[src/rtl/multi_cycle_control.sv]
// -----------------------------------------------------------------------------
// multi_cycle_control
//   Control FSM for a multi-cycle MIPS-subset datapath. It sequences
//   FETCH -> DECODE -> EXECUTE -> [MEM] -> [WRITEBACK] and owns the program
//   counter and the instruction register. Decoded datapath controls are held
//   in registers from DECODE until the next instruction is decoded.
//
// Ports
//   clock        in   sole clock, rising edge
//   reset_n      in   asynchronous active-low reset
//   instr_in     in   [31:0] instruction word from instruction memory
//   mem_ready    in   completion strobe for fetch and data access
//   zero         in   ALU zero flag, sampled in MEM for branches
//   stage        out  [2:0] 0 FETCH,1 DECODE,2 EXECUTE,3 MEM,4 WRITEBACK,7 HALT
//   pc           out  [31:0] program counter
//   alu_op       out  [1:0] 00 R-type, 11 ADDI/LW/SW, 01 BEQ/BNE, 10 idle
//   alu_funct    out  [5:0] IR[5:0]
//   ALU_Src      out  1 selects sign-extended immediate
//   sign_extend  out  [31:0] IR[15:0] sign-extended
//   reg_dst      out  1 selects rd, 0 selects rt
//   reg_write    out  register-file write strobe
//   mem_to_reg   out  1 selects memory data for writeback
//   instr_read   out  instruction fetch request
//   data_read    out  data load request
//   data_write   out  data store request
//   halted       out  high in HALT
// -----------------------------------------------------------------------------
module multi_cycle_control (
  input  logic        clock,
  input  logic        reset_n,
  input  logic [31:0] instr_in,
  input  logic        mem_ready,
  input  logic        zero,
  output logic [2:0]  stage,
  output logic [31:0] pc,
  output logic [1:0]  alu_op,
  output logic [5:0]  alu_funct,
  output logic        ALU_Src,
  output logic [31:0] sign_extend,
  output logic        reg_dst,
  output logic        reg_write,
  output logic        mem_to_reg,
  output logic        instr_read,
  output logic        data_read,
  output logic        data_write,
  output logic        halted
);

  localparam logic [2:0] S_FETCH  = 3'd0;
  localparam logic [2:0] S_DECODE = 3'd1;
  localparam logic [2:0] S_EXEC   = 3'd2;
  localparam logic [2:0] S_MEM    = 3'd3;
  localparam logic [2:0] S_WB     = 3'd4;
  localparam logic [2:0] S_HALT   = 3'd7;

  localparam logic [5:0] OP_RTYPE = 6'b000000;
  localparam logic [5:0] OP_ADDI  = 6'b001000;
  localparam logic [5:0] OP_LW    = 6'b100011;
  localparam logic [5:0] OP_SW    = 6'b101011;
  localparam logic [5:0] OP_BEQ   = 6'b000100;
  localparam logic [5:0] OP_BNE   = 6'b000101;

  localparam logic [1:0] ALU_RTYPE = 2'b00;
  localparam logic [1:0] ALU_ADD   = 2'b11;
  localparam logic [1:0] ALU_SUB   = 2'b01;
  localparam logic [1:0] ALU_IDLE  = 2'b10;

  logic [2:0]  stage_q, stage_d;
  logic [31:0] pc_q, pc_d;
  logic [31:0] ir_q, ir_d;
  logic [1:0]  alu_op_q, alu_op_d;
  logic [5:0]  alu_funct_q, alu_funct_d;
  logic        alu_src_q, alu_src_d;
  logic [31:0] sign_extend_q, sign_extend_d;
  logic        reg_dst_q, reg_dst_d;
  logic        mem_to_reg_q, mem_to_reg_d;
  // Low from reset until the first clock edge after release, so no fetch
  // request is raised (or accepted) while reset is still being left.
  logic        run_q;

  logic [5:0] opcode;
  logic       is_rtype, is_addi, is_lw, is_sw, is_beq, is_bne;
  logic       is_branch, is_legal, branch_taken;

  // Decode always looks at IR: it is loaded at the end of FETCH and stays
  // constant for the rest of the instruction.
  assign opcode    = ir_q[31:26];
  assign is_rtype  = (opcode == OP_RTYPE);
  assign is_addi   = (opcode == OP_ADDI);
  assign is_lw     = (opcode == OP_LW);
  assign is_sw     = (opcode == OP_SW);
  assign is_beq    = (opcode == OP_BEQ);
  assign is_bne    = (opcode == OP_BNE);
  assign is_branch = is_beq | is_bne;
  assign is_legal  = is_rtype | is_addi | is_lw | is_sw | is_branch;
  assign branch_taken = (is_beq & zero) | (is_bne & ~zero);

  // NOTE: every signal driven here gets a default first, so no path through
  // the case statement leaves one unassigned and no latch is inferred.
  always_comb begin
    stage_d       = stage_q;
    pc_d          = pc_q;
    ir_d          = ir_q;
    alu_op_d      = alu_op_q;
    alu_funct_d   = alu_funct_q;
    alu_src_d     = alu_src_q;
    sign_extend_d = sign_extend_q;
    reg_dst_d     = reg_dst_q;
    mem_to_reg_d  = mem_to_reg_q;

    case (stage_q)
      S_FETCH: begin
        if (run_q && mem_ready) begin
          ir_d    = instr_in;
          pc_d    = pc_q + 32'd4;
          stage_d = S_DECODE;
        end
      end
      S_DECODE: begin
        if (!is_legal) begin
          alu_op_d      = ALU_IDLE;
          alu_funct_d   = '0;
          alu_src_d     = 1'b0;
          sign_extend_d = '0;
          reg_dst_d     = 1'b0;
          mem_to_reg_d  = 1'b0;
          stage_d       = S_HALT;
        end else begin
          alu_op_d      = is_rtype ? ALU_RTYPE : (is_branch ? ALU_SUB : ALU_ADD);
          alu_funct_d   = ir_q[5:0];
          alu_src_d     = is_addi | is_lw | is_sw;
          sign_extend_d = {{16{ir_q[15]}}, ir_q[15:0]};
          reg_dst_d     = is_rtype;
          mem_to_reg_d  = is_lw;
          stage_d       = S_EXEC;
        end
      end
      S_EXEC: begin
        stage_d = (is_lw | is_sw | is_branch) ? S_MEM : S_WB;
      end
      S_MEM: begin
        if (is_branch) begin
          // pc already holds the incremented value; the add wraps mod 2^32.
          if (branch_taken) pc_d = pc_q + {sign_extend_q[29:0], 2'b00};
          stage_d = S_FETCH;
        end else if (mem_ready) begin
          stage_d = is_lw ? S_WB : S_FETCH;
        end
      end
      S_WB:    stage_d = S_FETCH;
      S_HALT:  stage_d = S_HALT;
      default: stage_d = S_HALT;
    endcase
  end

  // NOTE: state registers use non-blocking assignments so every register
  // samples the pre-edge values, independent of statement order.
  always_ff @(posedge clock or negedge reset_n) begin
    if (!reset_n) begin
      stage_q       <= S_FETCH;
      pc_q          <= '0;
      ir_q          <= '0;
      alu_op_q      <= ALU_IDLE;
      alu_funct_q   <= '0;
      alu_src_q     <= 1'b0;
      sign_extend_q <= '0;
      reg_dst_q     <= 1'b0;
      mem_to_reg_q  <= 1'b0;
      run_q         <= 1'b0;
    end else begin
      stage_q       <= stage_d;
      pc_q          <= pc_d;
      ir_q          <= ir_d;
      alu_op_q      <= alu_op_d;
      alu_funct_q   <= alu_funct_d;
      alu_src_q     <= alu_src_d;
      sign_extend_q <= sign_extend_d;
      reg_dst_q     <= reg_dst_d;
      mem_to_reg_q  <= mem_to_reg_d;
      run_q         <= 1'b1;
    end
  end

  // Strobes are pure functions of the registered state, so they are glitch-free
  // with respect to mem_ready and are mutually exclusive by construction.
  assign stage       = stage_q;
  assign pc          = pc_q;
  assign alu_op      = alu_op_q;
  assign alu_funct   = alu_funct_q;
  assign ALU_Src     = alu_src_q;
  assign sign_extend = sign_extend_q;
  assign reg_dst     = reg_dst_q;
  assign mem_to_reg  = mem_to_reg_q;
  assign instr_read  = run_q && (stage_q == S_FETCH);
  assign data_read   = (stage_q == S_MEM) && is_lw;
  assign data_write  = (stage_q == S_MEM) && is_sw;
  assign reg_write   = (stage_q == S_WB);
  assign halted      = (stage_q == S_HALT);

endmodule

[config.mk]
export PLATFORM = asap7
export DESIGN_NAME = multi_cycle_control
export DESIGN_NICKNAME = d
export VERILOG_FILES = /design/src/rtl/multi_cycle_control.sv
export SDC_FILE = /design/constraint.sdc
export NUM_CORES = 1
export LEC_CHECK = 0
export ABC_CLOCK_PERIOD_IN_PS = 740
export BUFFER_PORTS_ARGS = -buffer_cell BUFx2_ASAP7_75t_R
export CELL_PAD_IN_SITES_DETAIL_PLACEMENT = 1
export CELL_PAD_IN_SITES_GLOBAL_PLACEMENT = 1
export CORE_MARGIN = 2
export CORE_UTILIZATION = 47
export CORNER = WC
export CTS_BUF_LIST = BUFx4_ASAP7_75t_R BUFx8_ASAP7_75t_R
export CTS_CLUSTER_DIAMETER = 40
export DETAILED_ROUTE_END_ITERATION = 8
export PLACE_DENSITY_LB_ADDON = 0.08
export REMOVE_ABC_BUFFERS = 1
export SETUP_SLACK_MARGIN = 20.0
export SYNTH_ARGS = -nofsm -noshare
export SYNTH_HDL_FRONTEND = slang
export SYNTH_SLANG_ARGS = --single-unit
[constraint.sdc]
# times in ps, capacitances in fF
create_clock -name clock -period 740 [get_ports clock]
set_input_delay 74 -clock clock [delete_from_list [all_inputs] [get_ports clock]]
set_output_delay 74 -clock clock [all_outputs]
set_load 0.5 [all_outputs]
==> impl_results.md, run 1 <==
* Outcome: completed
* Hold Crit Depth at 2
* Slew Limit Fails at 0
* Number of port buffers at 106
* PwrDens at 5170 nW/um^2
* Routed vias at 6894
* Maximum clock frequency at 1460 MHz
* Max-slew headroom at 38.6%
* Hold WC Path Type: in2reg
* Syn avg cell area at 0.133 um^2
* WL M4 at 198 um
* Cells after Synth at 682
* Top cell type by total area after synthesis: DFFASRHQNx1
* Core Box Area at 186 um^2
* Detailed Routing Iterations Pass 1 at 4
* Slowest cell on the critical path: DFFASRHQNx1
* Site Rows at 50
* Sequential share of the synthesized area at 32.3%
* Crit-path leading delay family: simple AND/OR/NAND/NOR gates
* Worst path cell trace: INVx1, BUFx2, OR4x1, AND4x1, AND3x1, AND3x1, AO21x1, AND4x1, AO21x1, XNOR2x2
* DIE HEIGHT at 17.9 um
* Clk_skew at 8.46 ps
* Clock transition at path regs at 38 ps
* Routability cong. at 0.588
* Worst setup SP type: flop
* WP data required at 810 ps
* Commonest cells post-synth: 77 x DFFASRHQNx1, 67 x BUFx2, 67 x INVx1
* Crit path DAT at 753 ps
* Top-area cell type share of the netlist area at 32.3%
* Sum Neg Setup Slack at 0 ps
* FFs w/ async S/R, synth at 100%
* I/O pin cnt at 119
* YS warnings at 1
* Post-synthesis cell area at 90.5 um^2
* Post-route DRC at 0
* Endpoints failing hold at 0
* CP Capture Type: flop
* First-pass GRT wire length at 3490 um
* CTS H-tree depth at 3
* Most common cell in the netlist: DFFASRHQNx1
* Fraction of layout cells with a size suffix above 1 at 36.9%
* RSZ-0062 raised after global routing: no
* Max FFs per register at 30
* Vias per inst at 7.33
* Clock buffer depth at 2
* Fill cell count at 1357
* Num CTS Buffers at 9
* CP bufs+invs at 2
* Worst path max stage delay at 107 ps
* Die outline area at 319 um^2
* Clock Latency Late Sink at 95 ps
* WL/cell at 2.40 um
* CP Max Fanout at 13
* Final wirelength at 2260 um
* Tot Pwr at 0.000532 W
* Vias in the first global route at 6489
* Clock period minus worst slack at 683 ps
* Post-layout net count at 873
* Congestion Overflow GR at 0
* Synth cell types at 48
* Area Growth Syn to Fin at 13.8%
* DP HPWL at 1760 um
* Seq cells post-synth at 77
* Clock sinks at 77
* Period utilisation layout at 92.3%
* Post-CTS Resized at 0
* Root Buffer: BUFx4
* Measured slew at the worst slew-check pin at 196 ps
* Routed wl M3 at 1150 um
* CTS tree: built
* Max-cap viol count at 0
* Top cells by area, synth: DFFASRHQNx1 32%, XNOR2x2 6.6%, AO21x1 5.4%, BUFx2 5.4%, NOR2x1 3.7%
* Routed length on M2 at 846 um
* Min Hold Slack at 5.95 ps
* Worst path depth at 10
* Final setup fails at 0
* 1st-iter DRT viols at 142
* Largest net degree at the start of global routing at 49
* Top FF cell, synth: DFFASRHQNx1
* Starting Density at 48.7%
* Max VDD drop at 1.33 mV
* DIE WIDTH at 17.9 um
* CP Class: reg2reg
* Reg2reg path depth at 10
* Leak at 1220 nW
* Ant diodes at 0
* Total track usage at 8.34%
* DRT antenna net count at 0
-- placed cells by master (no fill, tap or decap), types with 7 or more instances in the layout --
| cell | n |
|---|---|
| XNOR2x2 | 37 |
| AND3x1 | 35 |
| AO32x1 | 7 |
| AO21x1 | 56 |
| AND4x1 | 24 |
| BUFx2 | 133 |
| OR3x1 | 25 |
| OAI21x1 | 20 |
| OAI22x1 | 19 |
| NOR2x1 | 38 |
| INVx1 | 67 |
| OA21x2 | 14 |
| AOI21x1 | 7 |
| DFFASRHQNx1 | 77 |
| OR2x2 | 16 |
| OR4x1 | 12 |
| OR5x1 | 7 |
| TIEHIx1 | 78 |
| AND2x2 | 35 |
| OA211x2 | 11 |
| AO31x2 | 13 |
| AND5x1 | 8 |
| NAND2x1 | 26 |
| BUFx4 | 12 |
-- power breakdown --
group | internal, W | total [W] | switching, W
combinational | 0.000135 | 0.000279 | 0.000143
clock | 0.0000278 | 0.0000627 | 0.0000349
sequential | 0.000140 | 0.000191 | 0.0000499
total | 0.000303 | 0.000532 | 0.000227
-- worst register-to-register path: cells and delay by family (launching register included) --
| kind | cells | stage delay (ps) |
|---|---|---|
| AND/OR/NAND/NOR | 5 | 266 |
| buffers and inverters | 2 | 170 |
| flip-flops | 1 | 107 |
| AO/OA/AOI/OAI | 2 | 83 |
| XOR/XNOR | 1 | 34 |
-- area by class of cell --
type                       instances  area (um^2)  area share (%)
sequential                        77         29.2            28.4
tie                               80         3.50            3.40
inverter                          68         2.99            2.90
tap                              100         2.92            2.83
clock buffer                      13         1.40            1.36
multi-input combinational        460         52.2            50.7
clock inverter                     3        0.248           0.241
timing repair buffer             140         10.5            10.2
-- per-stage QoR --
| stage | setup slack, ps | cell area (um^2) | std cells | utilization, % |
|---|---|---|---|---|
| 2_1_floorplan | -233 | 87.9 | 685 | - |
| 3_3_place_gp | 72.3 | 100 | 912 | 54.0 |
| 3_5_place_dp | 61.9 | 100 | 912 | 54.0 |
| 4_1_cts | 60.2 | 102 | 929 | 54.9 |
| 5_1_grt | 38.3 | 103 | 941 | 55.4 |
| 6_report | 57.1 | 103 | 941 | 55.4 |
-- cells by family after synthesis --
group,share of synthesized area (%)
AND/OR/NAND/NOR,24.7
flip-flops,32.3
buffers and inverters,9.90
adder cells (fa/ha/maj),1.10
AO/OA/AOI/OAI,23.9
other,0.0967
XOR/XNOR,8.04
-- what timing repair did --
item	CTS	global route
setup buffers	0	0
endpoints found under the hold margin	28	12
hold buffers	1	12
-- routing by layer --
metal  track usage, %  vias to the layer above  part of all wire (%)
M1                  -                     2574                     -
M2               18.1                     3892                    37
M3               17.6                      354                    51
M4               2.66                       74                   8.8
M5               2.05                        0                   2.8
M6                  0                        0                     0
M7                  0                        -                     0
-- path summary, 6_finish.rpt --
kind / startpoint / to / slack [ps]
worst max-delay path: stage[2] / pc[30] / 57
worst min-delay path: instr_in[4] / ir_q[4] / 6
worst max register to register: stage[2] / pc[30] / 57
worst min register to register: alu_op[1] / alu_op[1] / 82
max in group asynchronous: reset_n / pc[18] / 552
min in group asynchronous: reset_n / pc[31] / 8
Power figures use the tool's default switching activity.
==> inputs of run 2 (changes only) <==
--- a/config.mk
+++ b/config.mk
@@ -6,15 +6,15 @@
 export NUM_CORES = 1
 export LEC_CHECK = 0
 export ABC_CLOCK_PERIOD_IN_PS = 740
-export BUFFER_PORTS_ARGS = -buffer_cell BUFx2_ASAP7_75t_R
 export CELL_PAD_IN_SITES_DETAIL_PLACEMENT = 1
 export CELL_PAD_IN_SITES_GLOBAL_PLACEMENT = 1
 export CORE_MARGIN = 2
-export CORE_UTILIZATION = 47
+export CORE_UTILIZATION = 52
 export CORNER = WC
 export CTS_BUF_LIST = BUFx4_ASAP7_75t_R BUFx8_ASAP7_75t_R
 export CTS_CLUSTER_DIAMETER = 40
 export DETAILED_ROUTE_END_ITERATION = 8
+export DONT_BUFFER_PORTS = 1
 export PLACE_DENSITY_LB_ADDON = 0.08
 export REMOVE_ABC_BUFFERS = 1
 export SETUP_SLACK_MARGIN = 20.0
==> run 2 against run 1 <==
Effect of this change:
- critical path depth unchanged
- hold slack improved by 2.1 ps
- via count decreased by 4.3%
- largest cell class unchanged
- count of clock-buffer cells in the layout decreased by 3
- clock power decreased by 6.1%
- sequential cell count unchanged
- final cell count decreased by 8.7%
- routed wire length decreased by 4.7%
==> impl_results.md, run 2 (synthesis gave the netlist of run 1 again) <==
* Largest net degree at the start of global routing at 78 (was 49)
* Max VDD drop at 1.66 mV (was 1.33 mV)
* Max-cap viol count at 0 (unchanged)
* CTS tree: built (unchanged)
* Setup slack, reg-to-reg at 66 ps (was 57 ps)
* Site Rows at 48 (was 50)
* Vias in the first global route at 6092 (was 6489)
* Hold endpoint: ir_q[26] (was ir_q[4])
* Post-route DRC at 0 (unchanged)
* Min Hold Slack at 8.03 ps (was 5.95 ps)
* Post-CTS Setup Bufs at 0 (unchanged)
* Hold WC Path Type: in2reg (unchanged)
* Leak at 1080 nW (was 1220 nW)
* Vias per inst at 7.68 (was 7.33)
* Clk_skew at 8.99 ps (was 8.46 ps)
* Root Buffer: BUFx4 (unchanged)
* Die outline area at 295 um^2 (was 319 um^2)
* Hold-fix buffers, CTS at 27 (was 1)
* Reg2reg path depth at 10 (unchanged)
* Clock transition at path regs at 41 ps (was 38 ps)
* Final wirelength at 2150 um (was 2260 um)
* Leading cell types in the layout, fill and taps excluded: 78 x TIEHIx1, 77 x DFFASRHQNx1, 67 x INVx1, 56 x AO21x1, 55 x BUFx2 (was 133 x BUFx2, 78 x TIEHIx1, 77 x DFFASRHQNx1, 67 x INVx1, 56 x AO21x1)
* Routability cong. at 0.585 (was 0.588)
* Ant diodes at 0 (unchanged)
* Fraction of layout cells with a size suffix above 1 at 30.4% (was 36.9%)
* Starting Density at 53.2% (was 48.7%)
* Post-layout net count at 796 (was 873)
* Measured slew at the worst slew-check pin at 204 ps (was 196 ps)
* Num CTS Buffers at 9 (unchanged)
* PwrDens at 5080 nW/um^2 (was 5170 nW/um^2)
* I/O pin cnt at 119 (unchanged)
* CP Capture Type: flop (unchanged)
* Crit path DAT at 742 ps (was 753 ps)
* Endpoints failing hold at 0 (unchanged)
* Period utilisation layout at 91.0% (was 92.3%)
* Clock sinks at 77 (unchanged)
* Hold_sp: instr_in[26] (was instr_in[4])
* CTS H-tree depth at 3 (unchanged)
* Max-slew headroom at 36.2% (was 38.6%)
* DIE HEIGHT at 17.2 um (was 17.9 um)
* Number of port buffers at 0 (was 106)
* WP data required at 808 ps (was 810 ps)
* Total track usage at 8.48% (was 8.34%)
* Max FFs per register at 30 (unchanged)
* Final setup fails at 0 (unchanged)
* Routed vias at 6600 (was 6894)
* Worst setup SP type: flop (unchanged)
* Reg-to-reg critical path endpoint: pc[26] (was pc[30])
* Detailed Routing Iterations Pass 1 at 4 (unchanged)
* Congestion Overflow GR at 0 (unchanged)
* Commonest non-fill, non-tap cell in the layout: TIEHIx1 (was BUFx2)
* Clock period minus worst slack at 674 ps (was 683 ps)
* CP Launch Point: stage[0] (was stage[2])
* Outcome: completed (unchanged)
* Post-route insts no fill at 859 (was 941)
* Area Growth Syn to Fin at 7.74% (was 13.8%)
* RSZ-0062 raised after global routing: no (unchanged)
* Clock Latency Late Sink at 97 ps (was 95 ps)
* Clock buffer depth at 2 (unchanged)
* Maximum clock frequency at 1480 MHz (was 1460 MHz)
* First-pass GRT wire length at 3270 um (was 3490 um)
* CP Class: reg2reg (unchanged)
* Placed Instances at 803 (was 912)
* DRT antenna net count at 0 (unchanged)
* DIE WIDTH at 17.2 um (was 17.9 um)
* CP Max Fanout at 17 (was 13)
* WL/cell at 2.51 um (was 2.40 um)
* DP HPWL at 1610 um (was 1760 um)
* Core Box Area at 170 um^2 (was 186 um^2)
* RR Startpoint: stage[0] (was stage[2])
* 1st-iter DRT viols at 166 (was 142)
* Hold Crit Depth at 2 (unchanged)
* Slew Limit Fails at 0 (unchanged)
==> run 2: changes by cell type in the layout (fill, tap and decap cells not counted), sizes merged <==
cell | before | now
BUF | 153 | 73
CKINVDC | 0 | 1
INV | 71 | 72
==> run 2: metrics by stage <==
step	cell area [um^2]	worst slack [ps]	power, W	setup TNS, ps	utilization (%)
2_1_floorplan	87.9	-233	0.000383	-4853	-
3_3_place_gp	92.6	83.5	0.000427	0	54.5
3_5_place_dp	92.6	78.0	0.000432	0	54.5
4_1_cts	96.4	68.0	0.000496	0	56.7
5_1_grt	97.5	46.6	0.000516	0	57.3
6_report	97.5	66.3	0.000496	0	57.3
==> run 2: metal layers <==
metal  GRT usage, %  routed length [um]  vias up
M1                -                   -     2416
M2             17.6                 764     3736
M3             17.9                1090      367
M4             3.57                 225       79
M5             2.09                  70        2
M6                0                   0        0
M7                0                   0        -
==> run 2: final cells by class <==
cell class | instances | area [um^2]
Clock buffer | 10 | 1.09
Tie cell | 80 | 3.50
Multi-Input combinational cell | 460 | 52.2
Sequential cell | 77 | 29.2
Fill cell | 1241 | 72.6
Inverter | 68 | 2.99
Tap cell | 96 | 2.80
Timing Repair Buffer | 63 | 5.03
Clock inverter | 5 | 0.627
==> run 2: how the worst max path moves through the flow <==
stage             end  slack (ps)  depth (start not counted)
2_1_floorplan  pc[31]        -233                          7
3_3_place_gp   pc[26]          83                         10
3_5_place_dp   pc[22]          78                         12
4_1_cts        pc[22]          68                         12
5_1_grt        pc[22]          47                         12
6_report       pc[26]          66                         10
==> run 2: report_power, final <==
part | switching [W] | internal, W
registers | 0.0000492 | 0.000140
clock network | 0.0000355 | 0.0000234
logic | 0.000135 | 0.000111
total | 0.000220 | 0.000275
==> run 2: critical path, stage by stage (launching register included) <==
cell and delay [ps]:
DFFASRHQNx1 106, BUFx2 57, OR2x6 56, OR3x1 75, BUFx3 86, AND3x1 48, AO32x1 58, NAND2x1 28
OR3x1 48, AO21x1 36, XNOR2x2 45
==> inputs of run 3 (changes only) <==
--- a/config.mk
+++ b/config.mk
@@ -9,7 +9,7 @@
 export CELL_PAD_IN_SITES_DETAIL_PLACEMENT = 1
 export CELL_PAD_IN_SITES_GLOBAL_PLACEMENT = 1
 export CORE_MARGIN = 2
-export CORE_UTILIZATION = 52
+export CORE_UTILIZATION = 39
 export CORNER = WC
 export CTS_BUF_LIST = BUFx4_ASAP7_75t_R BUFx8_ASAP7_75t_R
 export CTS_CLUSTER_DIAMETER = 40
==> run 3 against run 2 <==
Effect of this change:
- sequential cell count is the same
- routed wire length is 5.5% higher
- hold slack improved by 4.2 ps
- worst setup slack got worse by 7.9 ps
- first-iteration DRC count up 38%
- sequential share of layout area decreased by 0.21 points
- total power rose by 1.5%
- die area up 25%
- sequential power hardly changed
- critical path type unchanged
- critical endpoint is now pc[22]
==> impl_results.md, run 3 (synthesis gave the netlist of run 1 again) <==
* Crit path DAT at 752 ps (was 742 ps)
* DP HPWL at 1720 um (was 1610 um)
* Vias per inst at 7.55 (was 7.68)
* Slowest cell on the critical path: DFFASRHQNx1 (unchanged)
* WL/cell at 2.59 um (was 2.51 um)
* Site Rows at 55 (was 48)
* Starting Density at 40.1% (was 53.2%)
* Measured slew at the worst slew-check pin at 264 ps (was 204 ps)
* Post-CTS Setup Bufs at 0 (unchanged)
* RSZ-0062 raised after global routing: no (unchanged)
* DIE WIDTH at 19.2 um (was 17.2 um)
* Max FFs per register at 30 (unchanged)
* CP Class: reg2reg (unchanged)
* Setup Slack @ Placement at 70.8 ps (was 78.0 ps)
* Max-slew headroom at 17.5% (was 36.2%)
* Clk_skew at 9.57 ps (was 8.99 ps)
* Num CTS Buffers at 9 (unchanged)
* Number of port buffers at 0 (unchanged)
* DRT antenna net count at 0 (unchanged)
* Routability cong. at 0.573 (was 0.585)
* Vias in the first global route at 6082 (was 6092)
* DIE HEIGHT at 19.2 um (was 17.2 um)
* CTS tree: built (unchanged)
* Root Buffer: BUFx4 (unchanged)
* Max VDD drop at 1.28 mV (was 1.66 mV)
* Worst setup SP type: flop (unchanged)
* Multi-input logic area at 52.2 um^2 (unchanged)
* Clock transition at path regs at 42 ps (was 41 ps)
* PwrDens at 5120 nW/um^2 (was 5080 nW/um^2)
* Congestion Overflow GR at 0 (unchanged)
* Leak at 1070 nW (was 1080 nW)
* First-pass GRT wire length at 3450 um (was 3270 um)
* Slew Limit Fails at 0 (unchanged)
* Die outline area at 370 um^2 (was 295 um^2)
* Maximum clock frequency at 1470 MHz (was 1480 MHz)
* Core Box Area at 225 um^2 (was 170 um^2)
* Outcome: completed (unchanged)
* Clock buffer depth at 2 (unchanged)
* CTS H-tree depth at 3 (unchanged)
* Clock period minus worst slack at 682 ps (was 674 ps)
* Net Sw Frac at 45.0% (was 44.3%)
* Fill cell count at 1433 (was 1241)
* Sum Neg Setup Slack at 0 ps (unchanged)
* Sequential cell area at 29.2 um^2 (unchanged)
* Detailed Routing Iterations Pass 1 at 4 (unchanged)
* Routed vias at 6605 (was 6600)
* Final wirelength at 2270 um (was 2150 um)
* Sequential share of power at 37.9% (was 38.3%)
* I/O pin cnt at 119 (unchanged)
* Worst path cell trace: NOR2x2, BUFx2, AND3x1, BUFx6f, OR5x1, OAI21x1, AO32x1, AO21x1, XNOR2x1, AND2x2, XNOR2x2 (was BUFx2, OR2x6, OR3x1, BUFx3, AND3x1, AO32x1, NAND2x1, OR3x1, AO21x1, XNOR2x2)
* Comb power frac at 49.6% (was 49.8%)
* CP Capture Type: flop (unchanged)
* CP Max Fanout at 25 (was 17)
* Ant diodes at 0 (unchanged)
* Hold WC Path Type: in2reg (unchanged)
* WP data required at 810 ps (was 808 ps)
* Max-cap viol count at 0 (unchanged)
* Endpoints failing hold at 0 (unchanged)
* Area Growth Syn to Fin at 8.51% (was 7.74%)
* Total track usage at 7.30% (was 8.48%)
* Clock power frac at 12.5% (was 11.9%)
* Psw at 0.000226 W (was 0.000220 W)
* Worst path max stage delay at 116 ps (was 106 ps)
* Period utilisation layout at 92.1% (was 91.0%)
* Leading cell types in the layout, fill and taps excluded: 78 x TIEHIx1, 77 x DFFASRHQNx1, 67 x INVx1, 59 x BUFx2, 56 x AO21x1 (was 78 x TIEHIx1, 77 x DFFASRHQNx1, 67 x INVx1, 56 x AO21x1, 55 x BUFx2)
* Commonest non-fill, non-tap cell in the layout: TIEHIx1 (unchanged)
* Cell internal pwr at 0.000275 W (about the same)
* Post-route DRC at 0 (unchanged)
* Final setup fails at 0 (unchanged)
* Fraction of layout cells with a size suffix above 1 at 30.6% (was 30.4%)
* Setup slack, reg-to-reg at 58 ps (was 66 ps)
* 1st-iter DRT viols at 229 (was 166)
* Largest net degree at the start of global routing at 78 (unchanged)
* Clock Latency Late Sink at 98 ps (was 97 ps)
* Post-layout net count at 797 (was 796)
* Hold-fix buffers, CTS at 34 (was 27)
* Clock sinks at 77 (unchanged)
* Fin worst setup slack at 58.4 ps (was 66.3 ps)
run 3: worst paths after layout:
check | startpoint | to | cells after the start
max | stage[1] | pc[22] | 11
min | mem_ready | stage[0] | 3
min in group asynchronous | reset_n | pc[25] | 3
max in group asynchronous | reset_n | alu_op[1] | 3
min reg2reg | ir_q[14] | sign_extend[14] | 1
max reg2reg | stage[1] | pc[22] | 11
run 3: area by class of cell:
cell class / instances / share of cell area [%]
Sequential cell: 77 / 29.7
Tap cell: 110 / 3.27
Multi-Input combinational cell: 460 / 53.2
Inverter: 68 / 3.05
Clock inverter: 7 / 1.14
Tie cell: 80 / 3.57
Clock buffer: 9 / 0.936
Timing Repair Buffer: 64 / 5.10
run 3: power by group through the flow:
stage | combinational [W] | sequential, W | clock [W]
after CTS | 0.000251 | 0.000191 | 0.0000643
after detailed placement | 0.000239 | 0.000193 | 0
after global placement | 0.000236 | 0.000192 | 0
after floorplan | 0.000190 | 0.000192 | 0
after global routing | 0.000265 | 0.000194 | 0.0000672
final | 0.000250 | 0.000190 | 0.0000629
run 3: critical path, delay by kind of cell (launching register included):
| family | cells | cell delay, ps |
|---|---|---|
| flops | 1 | 116 |
| xor+xnor | 2 | 82 |
| simple gates | 4 | 197 |
| compound gates | 3 | 133 |
| buf+inv | 2 | 120 |
run 3: layer usage:
metal | part of all wire (%) | wire, um | track usage (%)
M2 | 38 | 864 | 15.8
M4 | 8.1 | 184 | 2.58
M3 | 51 | 1160 | 15.5
M6 | 0 | 0 | 0
M7 | 0 | 0 | 0
M5 | 2.8 | 64 | 1.47
run 3: through the flow:
step           instance area [um^2]  hold slack [ps]  power [W]  std cells  util [%]
3_3_place_gp                   92.7             50.4   0.000429        814      41.2
2_1_floorplan                  87.9             31.2   0.000383        685         -
5_1_grt                        98.2             6.14   0.000526        875      43.6
6_report                       98.2             12.2   0.000503        875      43.6
4_1_cts                        97.4          0.00414   0.000506        864      43.2
3_5_place_dp                   92.7             50.2   0.000433        814      41.2
